File: src/rtl/trans_pkg.sv
// Shared definitions for the transaction-layer flow controller: FSM encoding,
// threshold nibble layout and the state-to-status decode.
package trans_pkg;

   typedef enum logic [2:0] {
      ST_RESET  = 3'd0,
      ST_INIT   = 3'd1,
      ST_IDLE   = 3'd2,
      ST_ACTIVE = 3'd3,
      ST_ERROR  = 3'd4
   } state_t;

   // Each 8-bit threshold input packs {hi, lo} nibbles.
   localparam int THR_W  = 8;
   localparam int LO_LSB = 0;
   localparam int HI_LSB = 4;

   // Returns {error, active, idle}.
   function automatic logic [2:0] status_of(input state_t s);
      status_of = {s == ST_ERROR, s == ST_ACTIVE, s == ST_IDLE};
   endfunction

endpackage

File: src/rtl/trans_thresh_cmp.sv
// Unsigned occupancy compare against latched almost-full / almost-empty levels.
module trans_thresh_cmp #(
   parameter int CNT_W = 4
) (
   input  logic [CNT_W-1:0] count,
   input  logic [CNT_W-1:0] lo,
   input  logic [CNT_W-1:0] hi,
   output logic             afull,
   output logic             aempty
);

   assign afull  = count >= hi;
   assign aempty = count <= lo;

endmodule

File: src/rtl/trans_flow_ctrl.sv
// Drains the main FIFO into D0/D1 by destination bit, throttled by latched
// thresholds, with a sticky-error block FSM driving registered status.
module trans_flow_ctrl
   import trans_pkg::*;
#(
   parameter int DATA_W   = 6,
   parameter int CNT_W    = 4,
   parameter int DEST_BIT = 4
) (
   input  logic              clk,
   input  logic              reset,
   input  logic              init,
   input  logic [THR_W-1:0]  umf_in,
   input  logic [THR_W-1:0]  ud_in,
   input  logic [DATA_W-1:0] main_data,
   input  logic              main_empty,
   input  logic              main_full,
   input  logic              main_push,
   input  logic [CNT_W-1:0]  main_count,
   input  logic [CNT_W-1:0]  d0_count,
   input  logic [CNT_W-1:0]  d1_count,
   input  logic              d0_empty,
   input  logic              d1_empty,
   input  logic              pop_d0,
   input  logic              pop_d1,
   output logic              pop_main,
   output logic              push_d0,
   output logic              push_d1,
   output logic [DATA_W-1:0] data_out,
   output logic              main_afull,
   output logic              main_aempty,
   output logic              d0_afull,
   output logic              d1_afull,
   output logic              idle_out,
   output logic              active_out,
   output logic              error_out
);

   localparam int NUM_CMP = 3;  // 0: main, 1: D0, 2: D1

   state_t                         state;
   logic [THR_W-1:0]               umf_r, ud_r;
   logic                           in_flight;
   logic [NUM_CMP-1:0][CNT_W-1:0]  cmp_cnt, cmp_lo, cmp_hi;
   logic [NUM_CMP-1:0]             afull, aempty;
   logic                           dest_sel, dest_afull, err_cond, go_err;
   logic                           dest_aempty_unused;

   assign cmp_cnt = {d1_count, d0_count, main_count};
   assign cmp_lo  = {ud_r[LO_LSB +: CNT_W], ud_r[LO_LSB +: CNT_W], umf_r[LO_LSB +: CNT_W]};
   assign cmp_hi  = {ud_r[HI_LSB +: CNT_W], ud_r[HI_LSB +: CNT_W], umf_r[HI_LSB +: CNT_W]};

   for (genvar i = 0; i < NUM_CMP; i++) begin : g_cmp
      trans_thresh_cmp #(.CNT_W(CNT_W)) u_cmp (
         .count  (cmp_cnt[i]),
         .lo     (cmp_lo[i]),
         .hi     (cmp_hi[i]),
         .afull  (afull[i]),
         .aempty (aempty[i])
      );
   end

   assign main_afull  = afull[0];
   assign main_aempty = aempty[0];
   assign d0_afull    = afull[1];
   assign d1_afull    = afull[2];
   // Destination almost-empty levels are latched but have no consumer yet.
   assign dest_aempty_unused = aempty[1] | aempty[2];

   // Head-of-line: only the head word's destination gates the pop.
   assign dest_sel   = main_data[DEST_BIT];
   assign dest_afull = dest_sel ? d1_afull : d0_afull;
   assign pop_main   = (state == ST_ACTIVE) & !main_empty & !dest_afull;

   assign err_cond = (main_push & main_full) | (pop_d0 & d0_empty) | (pop_d1 & d1_empty);
   assign go_err   = (state != ST_RESET) & err_cond;

   always_ff @(posedge clk) begin
      if (reset) begin
         state      <= ST_RESET;
         umf_r      <= '0;
         ud_r       <= '0;
         data_out   <= '0;
         push_d0    <= 1'b0;
         push_d1    <= 1'b0;
         in_flight  <= 1'b0;
         idle_out   <= 1'b0;
         active_out <= 1'b0;
         error_out  <= 1'b0;
      end else begin
         push_d0   <= pop_main & !dest_sel;
         push_d1   <= pop_main &  dest_sel;
         in_flight <= pop_main;
         if (pop_main) data_out <= main_data;

         // Any init cycle that ends up in INIT reloads the thresholds.
         if (init && state != ST_ERROR && !go_err) begin
            umf_r <= umf_in;
            ud_r  <= ud_in;
         end

         if (go_err) begin
            state <= ST_ERROR;
            {error_out, active_out, idle_out} <= status_of(ST_ERROR);
         end else begin
            case (state)
               ST_RESET: if (init) begin
                  state <= ST_INIT;
                  {error_out, active_out, idle_out} <= status_of(ST_INIT);
               end
               ST_INIT: if (!init) begin
                  state <= ST_IDLE;
                  {error_out, active_out, idle_out} <= status_of(ST_IDLE);
               end
               ST_IDLE: if (init) begin
                  state <= ST_INIT;
                  {error_out, active_out, idle_out} <= status_of(ST_INIT);
               end else if (!main_empty) begin
                  state <= ST_ACTIVE;
                  {error_out, active_out, idle_out} <= status_of(ST_ACTIVE);
               end
               ST_ACTIVE: if (init) begin
                  state <= ST_INIT;
                  {error_out, active_out, idle_out} <= status_of(ST_INIT);
               end else if (main_empty && !in_flight && d0_empty && d1_empty) begin
                  state <= ST_IDLE;
                  {error_out, active_out, idle_out} <= status_of(ST_IDLE);
               end
               default: ;
            endcase
         end
      end
   end

endmodule

File: config.mk
export PLATFORM = ihp-sg13g2
export DESIGN_NAME = trans_flow_ctrl
export DESIGN_NICKNAME = d
export VERILOG_FILES = /design/src/rtl/trans_pkg.sv /design/src/rtl/trans_thresh_cmp.sv /design/src/rtl/trans_flow_ctrl.sv
export SDC_FILE = /design/constraint.sdc
export NUM_CORES = 1
export LEC_CHECK = 0
export ABC_AREA = 1
export BUFFER_PORTS_ARGS = -buffer_cell sg13g2_buf_2
export CAP_MARGIN = 25
export CORE_UTILIZATION = 56
export CTS_BUF_LIST = sg13g2_buf_2 sg13g2_buf_4 sg13g2_buf_8
export DETAILED_ROUTE_END_ITERATION = 16
export PLACE_DENSITY = 0.91
export SLEW_MARGIN = 20
export SYNTH_ARGS = -nofsm -noshare
export SYNTH_HDL_FRONTEND = slang
export SYNTH_SLANG_ARGS = --single-unit
File: constraint.sdc
create_clock -name clk -period 1.7 [get_ports clk]
set_clock_uncertainty 0.05 [all_clocks]
set_input_delay 0.34 -clock clk [delete_from_list [all_inputs] [get_ports clk]]
set_output_delay 0.34 -clock clk [all_outputs]
set_load 0.005 [all_outputs]
==> summary.txt, run 1 <==
Clock tree
  • Cts bufs inserted: 5
  • # hold bufs at CTS: 0
  • Post-CTS setup buffer count: 0
  • Post-cts gate resize count: 0
  • Root buffer cell: buf_2
  • CTS tree: done
  • Worst skew pair latency: 200 ps
  • Clock Tree Buf Depth: 2
  • Htree depth: 2
  • Total clock sinks: 26
  • Reg clk slew, reported paths: 70 ps

Power and ir drop
  • Leakage: 0.07577 uW
  • Pwr dens: 461.5 nW/um2
  • Maximum vdd drop: 4.903 mV
  • Tot Pwr: 1583 uW

Global route
  • Busiest grt layer: Metal2
  • Metal4 GRT Util: 0.2232%
  • Grt ovf: 0
  • GRT Resource Usage Total: 6.971%
  • Initial antenna violation count: 0
  • Metal3 usage: 10.42%
  • Vias in the first global route: 1390
  • Global-route wire length before repair: 8323 um
  • Routing usage on Metal2: 18.26%
  • Largest net degree at the start of global routing: 9

Placement
  • Final HPWL DP: 4437 um
  • Port bufs: 55
  • Placer Congestion: 0.4900

Floorplanning
  • Die W: 104.4 um
  • Row cnt: 17
  • Tap Cells: 0
  • Die area: 10900 um2
  • Die Height: 104.4 um
  • Core outline area: 4442 um2
  • Initial Util: 60.70%
  • I/O Pins: 60

Detailed routing
  • Vias per cell: 4.899
  • Routed wl Metal3: 2164 um
  • WL/cell: 18.12 um
  • Total wire length: 5200 um
  • Metal2 WL: 2815 um
  • Routed via count: 1406
  • Routed Antenna Nets: 0
  • Wire length on Metal4: 219 um
  • Drc violations: 0
  • Detailed Routing Iterations Pass 1: 4
  • Starting DRT DRC Count: 57

Yosys
  • Count of different cell masters after synthesis: 25
  • Mapped Area: 2696 um2
  • Flops & latches, synth: 26
  • Yosys Warn Count: 1
  • Cell count after synthesis: 198
  • Fraction of the yosys area taken by sequential cells: 47.24%
  • Avg Synthesized Cell Area: 13.62 um2

Timing
  • Final setup fails: 0
  • Worst-margin pin slew: 268.3 ps
  • RSZ-0062 raised after global routing: no
  • Max-fanout violation count: 0
  • Final hold violations: 0
  • Rel. slew slack: 89.30%
  • Part of the cycle the worst path needs: 87.68%
  • Crit path time final: 1490 ps
  • Max Clk Rate: 670.9 MHz
  • Final Slew Violations: 0
  • Final TNS setup: 0 ps

Min path
  • Worst hold path depth: 2
  • Tightest Hold Check Type: in -> reg
  • Hold path startpoint: reset
  • Hold EP: error_out

Setup path
  • Max FO, Critical Path: 7
  • R2R depth: 10
  • Arrival time at the worst endpoint: 1100 ps
  • Crit Reg-Reg Endpoint: data_out[0]
  • Startpoint types: register
  • Reg-to-reg slack, setup: 390 ps
  • Worst Path Required: 1310 ps
  • Crit Path Category: reg -> out
  • Worst setup EP type: output pin
  • Worst r2r src: ud_r[7]

Layout
  • Most frequent cells in the layout: 60 x buf_2, 35 x inv_1, 30 x nand2_1
  • Leading cell type in the layout, fill and taps excluded: buf_2
  • Core Util, Final: 77.21%
  • Area growth, synth to finish: 27.19%
  • Share of cells above drive strength 1: 24.74%
  • Ant. Diodes: 0
  • Fill count: 229
  • # nets final: 331

Run
  • Max-Cap Viols: 0

Outcome
  • Status: finished clean
## cells by family (layout without fill, tap and decap cells)
kind of cell,Yosys count,in the layout,share of synthesized area (%)
buf+inv,40,104,9.354
flops,26,26,47.24
xor+xnor,2,2,1.077
simple gates,85,85,26.85
other cells,1,26,0.2692
compound gates,44,44,15.21
## flip-flops by register name (all words and copies together) (netlist names)
register / flops
idle_out: 1
data_out: 6
umf_r: 8
active_out: 1
push_d1: 1
in_flight: 1
error_out: 1
state: 2
ud_r: 4
push_d0: 1
## through the flow
stage                     setup WS [ps]  area (um2)  cells  hold WS [ps]
final                             209.5        3429    287         217.6
after global routing              45.24        3429    287         189.9
after CTS                         185.8        3429    287         208.4
after detailed placement          264.3        3373    280         242.3
after global placement            308.8        3373    280         231.9
after floorplan                   466.6        2878    223         215.6
## worst max-delay path by stage
stage / startpoint / endpoint / slack (ps) / depth (start not counted)
finish: ud_r[7] / pop_main / 210 / 9
detailed placement: d0_count[3] / data_out[0] / 260 / 10
global route: ud_r[7] / pop_main / 50 / 9
global placement: d1_count[3] / data_out[3] / 310 / 10
CTS: ud_r[7] / pop_main / 190 / 9
floorplan: d1_count[3] / pop_main / 470 / 7
## cell usage after synthesis, drive strengths merged
cell	number	area share (%)
dfrbpq	26	47
xor2	2	1.1
nand2b	9	3.0
nor4	1	0.40
dlygate4sd1	1	0.54
nor2	15	4.4
nand3b	1	0.47
nand3	12	4.0
inv	36	7.6
nor2b	8	2.7
o21ai	18	6.1
nand4	3	1.2
buf	3	1.2
a22oi	3	1.2
a21oi	23	7.9
nor3	3	1.3
tiehi	1	0.27
nand2	33	9.3
## per-layer routing
metal / vias to the layer above / part of all wire (%)
Metal4: 0 / 4.2
Metal3: 37 / 42
Metal1: 801 / -
Metal5: - / 0
Metal2: 568 / 54
## critical path, cell delays in order, from the launching register on
cell and delay [ps]:
dfrbpq_1 270, inv_4 50, nor2_2 60, inv_1 40, a21oi_2 70, nand3_1 130
nand2_2 120, nand2_2 60, inv_1 40, buf_2 70
## area by class of cell
cell class | count | area (um2) | share of cell area, %
sequential | 26 | 1274 | 37.14
multi-input combinational | 131 | 1163 | 33.92
timing repair buffer | 61 | 542.5 | 15.82
inverter | 36 | 205.0 | 5.979
tie | 26 | 188.7 | 5.503
clock buffer | 5 | 45.36 | 1.323
clock inverter | 2 | 10.89 | 0.3175
## power breakdown
part / total [uW] / internal [uW] / switching, uW
Clock: 183 / 62.7 / 121
Sequential: 1010 / 957 / 49.4
Combinational: 393 / 159 / 234
Total: 1580 / 1180 / 404
Power figures use the tool's default switching activity.
==> run 2: changes to the inputs <==
--- a/config.mk
+++ b/config.mk
@@ -8,10 +8,10 @@
 export ABC_AREA = 1
 export BUFFER_PORTS_ARGS = -buffer_cell sg13g2_buf_2
 export CAP_MARGIN = 25
-export CORE_UTILIZATION = 56
+export CORE_UTILIZATION = 47
 export CTS_BUF_LIST = sg13g2_buf_2 sg13g2_buf_4 sg13g2_buf_8
 export DETAILED_ROUTE_END_ITERATION = 16
-export PLACE_DENSITY = 0.91
+export PLACE_DENSITY = 0.81
 export SLEW_MARGIN = 20
 export SYNTH_ARGS = -nofsm -noshare
 export SYNTH_HDL_FRONTEND = slang
==> constraint.sdc (replaced) <==
create_clock -name clk -period 1.22 [get_ports clk]
set_clock_uncertainty 0.05 [all_clocks]
set_input_delay 0.244 -clock clk [delete_from_list [all_inputs] [get_ports clk]]
set_output_delay 0.244 -clock clk [all_outputs]
set_load 0.005 [all_outputs]
==> summary.txt, run 2 (synthesis gave the netlist of run 1 again) <==
Global route
  • Busiest grt layer: Metal2
  • Metal3 usage: 8.979%
  • Initial antenna violation count: 0
  • Grt ovf: 0
  • Metal4 GRT Util: 0%
  • Largest net degree at the start of global routing: 9
  • Vias in the first global route: 1413
  • Global-route wire length before repair: 8438 um
  • Routing usage on Metal2: 16.88%
  • GRT Resource Usage Total: 6.207%

Setup path
  • CP max stage cell: dfrbpq_2
  • Worst Path Required: 930 ps
  • Max FO, Critical Path: 5
  • Startpoint types: register
  • Crit Path Category: reg -> out
  • Worst setup EP type: output pin
  • Critical path's most frequent cell: nand2_2
  • Worst stage delay on the critical path: 230 ps
  • Arrival time at the worst endpoint: 940 ps
  • CP Cell Sequence: xor2_1 -> nor2_1 -> nand2_1 -> nand3_1 -> nand2_2 -> nand2_2 -> inv_2 -> buf_2

Timing
  • Final worst slack: -11.35 ps
  • Final Slew Violations: 0
  • Worst-margin pin slew: 180.3 ps
  • WHS: 136.5 ps
  • Final setup fails: 1
  • Final hold violations: 0
  • RSZ-0062 raised after global routing: yes
  • Max-fanout violation count: 0
  • Rel. slew slack: 92.81%
  • Max Clk Rate: 812.1 MHz
  • Part of the cycle the worst path needs: 100.9%
  • Crit path time final: 1231 ps

Detailed routing
  • Routed via count: 1409
  • Routed Antenna Nets: 0
  • Detailed Routing Iterations Pass 1: 4
  • Total wire length: 5446 um
  • Vias per cell: 4.760
  • WL/cell: 18.40 um
  • Drc violations: 0
  • Starting DRT DRC Count: 50

Layout
  • Area of the multi-input gates: 1163 um2
  • Design area: 3576 um2
  • Largest register FFs: 8
  • # nets final: 340
  • Area growth, synth to finish: 32.64%
  • Leading cell type in the layout, fill and taps excluded: buf_2
  • Share of cells above drive strength 1: 27.70%
  • Reg with most FFs: umf_r
  • Fill count: 306
  • Ant. Diodes: 0
  • Register area: 1277 um2
  • Most frequent cells in the layout: 58 x buf_2, 32 x inv_1, 30 x nand2_1
  • Final Instance Count excl. Fillers: 296
  • Largest regs: umf_r (8), data_out (6), ud_r (4)

Floorplanning
  • Die W: 110.7 um
  • Initial Util: 49.82%
  • I/O Pins: 60
  • Die area: 12260 um2
  • Tap Cells: 0
  • Row cnt: 19
  • Die Height: 110.7 um
  • Core outline area: 5412 um2

Outcome
  • Violated checks: negative setup slack
  • Status: finished, violations left

Run
  • Max-Cap Viols: 0

Power and ir drop
  • Maximum vdd drop: 10.87 mV
  • Pwr dens: 654.8 nW/um2
  • Leakage: 0.1284 uW

Placement
  • Port bufs: 55
  • Placer Congestion: 0.4682
  • Cells after DPL: 283
  • Post-placement cell area: 3407 um2
  • Final HPWL DP: 4438 um
  • Pre-CTS WS: 23.81 ps

Clock tree
  • Clock Tree Buf Depth: 2
  • Total clock sinks: 26
  • Cts bufs inserted: 5
  • # hold bufs at CTS: 0
  • Root buffer cell: buf_4
  • Htree depth: 2
  • CTS tree: done
  • Reg clk slew, reported paths: 50 ps
  • Worst skew pair latency: 190 ps

Min path
  • Tightest Hold Check Type: in -> reg
==> run 2: cell count changes in the layout (fill, tap and decap cells not counted) <==
cell / delta
dfrbpq_1: -2
buf_2: -2
inv_2: +3
buf_4: +6
inv_1: -3
buf_1: +3
buf_8: +2
dfrbpq_2: +2
==> run 2: final timing paths <==
kind                                from     endpoint  slack [ps]  cells after the start
worst min register to register  umf_r[4]     umf_r[4]         250                      2
worst max register to register   ud_r[7]  data_out[3]          40                     11
worst min-delay path               reset    in_flight         140                      2
worst max-delay path             ud_r[7]     pop_main         -10                      8
==> run 2: critical path, delay by kind of cell (launching register included) <==
kind,cells,cell delay (ps)
buffers and inverters,2,100
XOR/XNOR,1,120
flip-flops,1,230
AND/OR/NAND/NOR,5,310
==> run 2: through the flow <==
step / TNS (ps) / util (%) / power (uW)
floorplan: 0 / - / 1798
global placement: 0 / 62.96 / 1967
detailed placement: 0 / 62.96 / 1986
CTS: -25.66 / 65.24 / 2335
global route: -445.7 / 66.07 / 2467
finish: -11.35 / 66.07 / 2342
==> run 2: area by class of cell <==
| cell class | instances | area share, % |
|---|---|---|
| inverters | 36 | 5.885 |
| repair buffers | 70 | 18.26 |
| clock inverters | 2 | 0.3044 |
| flip-flops and latches | 26 | 35.72 |
| tie cells | 26 | 5.277 |
| clock buffers | 5 | 2.029 |
| multi-input cells | 131 | 32.52 |
==> run 2: what timing repair did <==
action,CTS,global route
resized for setup,2,8
setup endpoints to repair,1,8
pin swaps,6,6
setup buffers,5,2
==> run 2: per-layer routing <==
metal | vias up | routed length (um)
Metal3 | 35 | 2085
Metal1 | 821 | -
Metal2 | 551 | 3123
Metal4 | 2 | 201
Metal5 | - | 35
==> run 2: power by group <==
group / switching, uW / internal, uW
Combinational: 332 / 251
Sequential: 71.1 / 1340
Clock: 186 / 157
Total: 590 / 1750
==> run 3: changes to the inputs <==
--- a/config.mk
+++ b/config.mk
@@ -11,7 +11,7 @@
 export CORE_UTILIZATION = 47
 export CTS_BUF_LIST = sg13g2_buf_2 sg13g2_buf_4 sg13g2_buf_8
 export DETAILED_ROUTE_END_ITERATION = 16
-export PLACE_DENSITY = 0.81
+export PLACE_DENSITY = 0.79
 export SLEW_MARGIN = 20
 export SYNTH_ARGS = -nofsm -noshare
 export SYNTH_HDL_FRONTEND = slang
==> summary.txt, run 3 (synthesis gave the netlist of run 1 again) <==
Setup path
  • Worst setup EP type: output pin
  • Max FO, Critical Path: 5
  • Crit Reg-Reg Endpoint: data_out[1]
  • Crit Path Category: reg -> out
  • Startpoint types: register
  • Arrival time at the worst endpoint: 950 ps
  • Worst r2r src: ud_r[7]
  • Reg-to-reg slack, setup: 10 ps
  • CP Capture Point: pop_main
  • R2R depth: 12
  • Worst Path Required: 930 ps
  • Critical path origin: ud_r[7]

Global route
  • Largest net degree at the start of global routing: 9
  • Global-route wire length before repair: 8640 um
  • Vias in the first global route: 1588
  • Initial antenna violation count: 0
  • Grt ovf: 0
  • GRT Resource Usage Total: 6.174%

Layout
  • Ant. Diodes: 0
  • # nets final: 342
  • Largest regs: umf_r (8), data_out (6), ud_r (4)
  • Core Util, Final: 66.78%
  • Share of cells above drive strength 1: 29.87%
  • Final Instance Count excl. Fillers: 298
  • Reg with most FFs: umf_r
  • Largest register FFs: 8
  • Leading cell type in the layout, fill and taps excluded: buf_2
  • Most frequent cells in the layout: 58 x buf_2, 31 x inv_1, 30 x nand2_1
  • Area growth, synth to finish: 34.05%

Timing
  • Final setup fails: 1
  • Rel. slew slack: 92.59%
  • Final worst slack: -21.28 ps
  • Crit path time final: 1241 ps
  • Final hold violations: 0
  • Part of the cycle the worst path needs: 101.7%
  • Final Slew Violations: 0
  • Max Clk Rate: 805.6 MHz
  • Max-fanout violation count: 0
  • Worst-margin pin slew: 185.8 ps
  • RSZ-0062 raised after global routing: yes

Detailed routing
  • Wire length on Metal4: 44 um
  • Detailed Routing Iterations Pass 1: 4
  • Routed Antenna Nets: 0
  • Routed via count: 1416
  • Total wire length: 5289 um
  • Routed wl Metal3: 2330 um
  • WL/cell: 17.75 um
  • Metal2 WL: 2914 um
  • Drc violations: 0
  • Vias per cell: 4.752
  • Starting DRT DRC Count: 77

Clock tree
  • Worst skew pair latency: 190 ps
  • Cts bufs inserted: 5
  • Root buffer cell: buf_4
  • Htree depth: 2
  • # hold bufs at CTS: 0
  • CTS tree: done
  • Total clock sinks: 26
  • Clock Tree Buf Depth: 2
  • Reg clk slew, reported paths: 50 ps

Floorplanning
  • Core outline area: 5412 um2
  • Die Height: 110.7 um
  • Row cnt: 19
  • Die W: 110.7 um
  • Tap Cells: 0
  • Die area: 12260 um2
  • I/O Pins: 60
  • Initial Util: 49.82%

Placement
  • Port bufs: 55
  • Placer Congestion: 0.4904
  • Cells after DPL: 285
  • Final HPWL DP: 4380 um

Power and ir drop
  • Maximum vdd drop: 3.135 mV
  • Tot Pwr: 2335 uW
  • Leakage: 0.1286 uW
  • Pwr dens: 646.0 nW/um2

Run
  • Max-Cap Viols: 0

Outcome
  • Status: finished, violations left
  • Violated checks: negative setup slack

Min path
  • Tightest Hold Check Type: in -> reg
run 3: through the flow:
stage / hold slack (ps) / setup TNS [ps] / cell area [um2] / setup slack [ps]
after floorplan: 215.6 / 0 / 2878 / 177.2
final: 150.0 / -21.28 / 3614 / -21.28
after global routing: 140.5 / -716.0 / 3614 / -136.3
after detailed placement: 229.7 / 0 / 3417 / 29.10
after CTS: 133.5 / -27.48 / 3534 / -27.48
after global placement: 229.7 / 0 / 3417 / 43.66
run 3: repair_timing:
action                                  4_1_cts  5_1_grt
setup buffers                                 4        3
pin swaps                                     6        3
endpoints found under the setup margin        1       12
gates resized for setup                       3       16
run 3: report_power, final:
| part | switching [uW] | internal, uW |
|---|---|---|
| sequential | 67.6 | 1350 |
| clock | 172 | 156 |
| combinational | 335 | 254 |
run 3: area by class of cell:
cell class | instances | area [um2]
Multi-Input combinational cell | 131 | 1181
Inverter | 36 | 212.3
Sequential cell | 26 | 1281
Clock buffer | 5 | 72.58
Clock inverter | 2 | 10.89
Fill cell | 299 | 1798
Timing Repair Buffer | 72 | 667.7
Tie cell | 26 | 188.7
run 3: how the worst min path moves through the flow:
| stage | from | cells after the start | to |
|---|---|---|---|
| 3_5_place_dp | umf_r[4] | 2 | umf_r[4] |
| 6_report | reset | 2 | error_out |
| 5_1_grt | reset | 2 | push_d0 |
| 4_1_cts | reset | 2 | error_out |
| 3_3_place_gp | umf_r[4] | 2 | umf_r[4] |
| 2_1_floorplan | umf_r[4] | 2 | umf_r[4] |
run 3: metal layers:
metal	part of all wire, %	track usage (%)
Metal2	55	15.16
Metal3	44	10.15
Metal4	0.83	0
Metal5	0	0
run 3: worst max-delay path: stages, from the launching register on:
cell and delay [ps]:
dfrbpq_2 220, inv_4 30, nor2_2 30, nor2_1 60
nand3_1 110, nand3_1 90, nand2_2 80, nand2_2 50
inv_2 20, buf_2 70
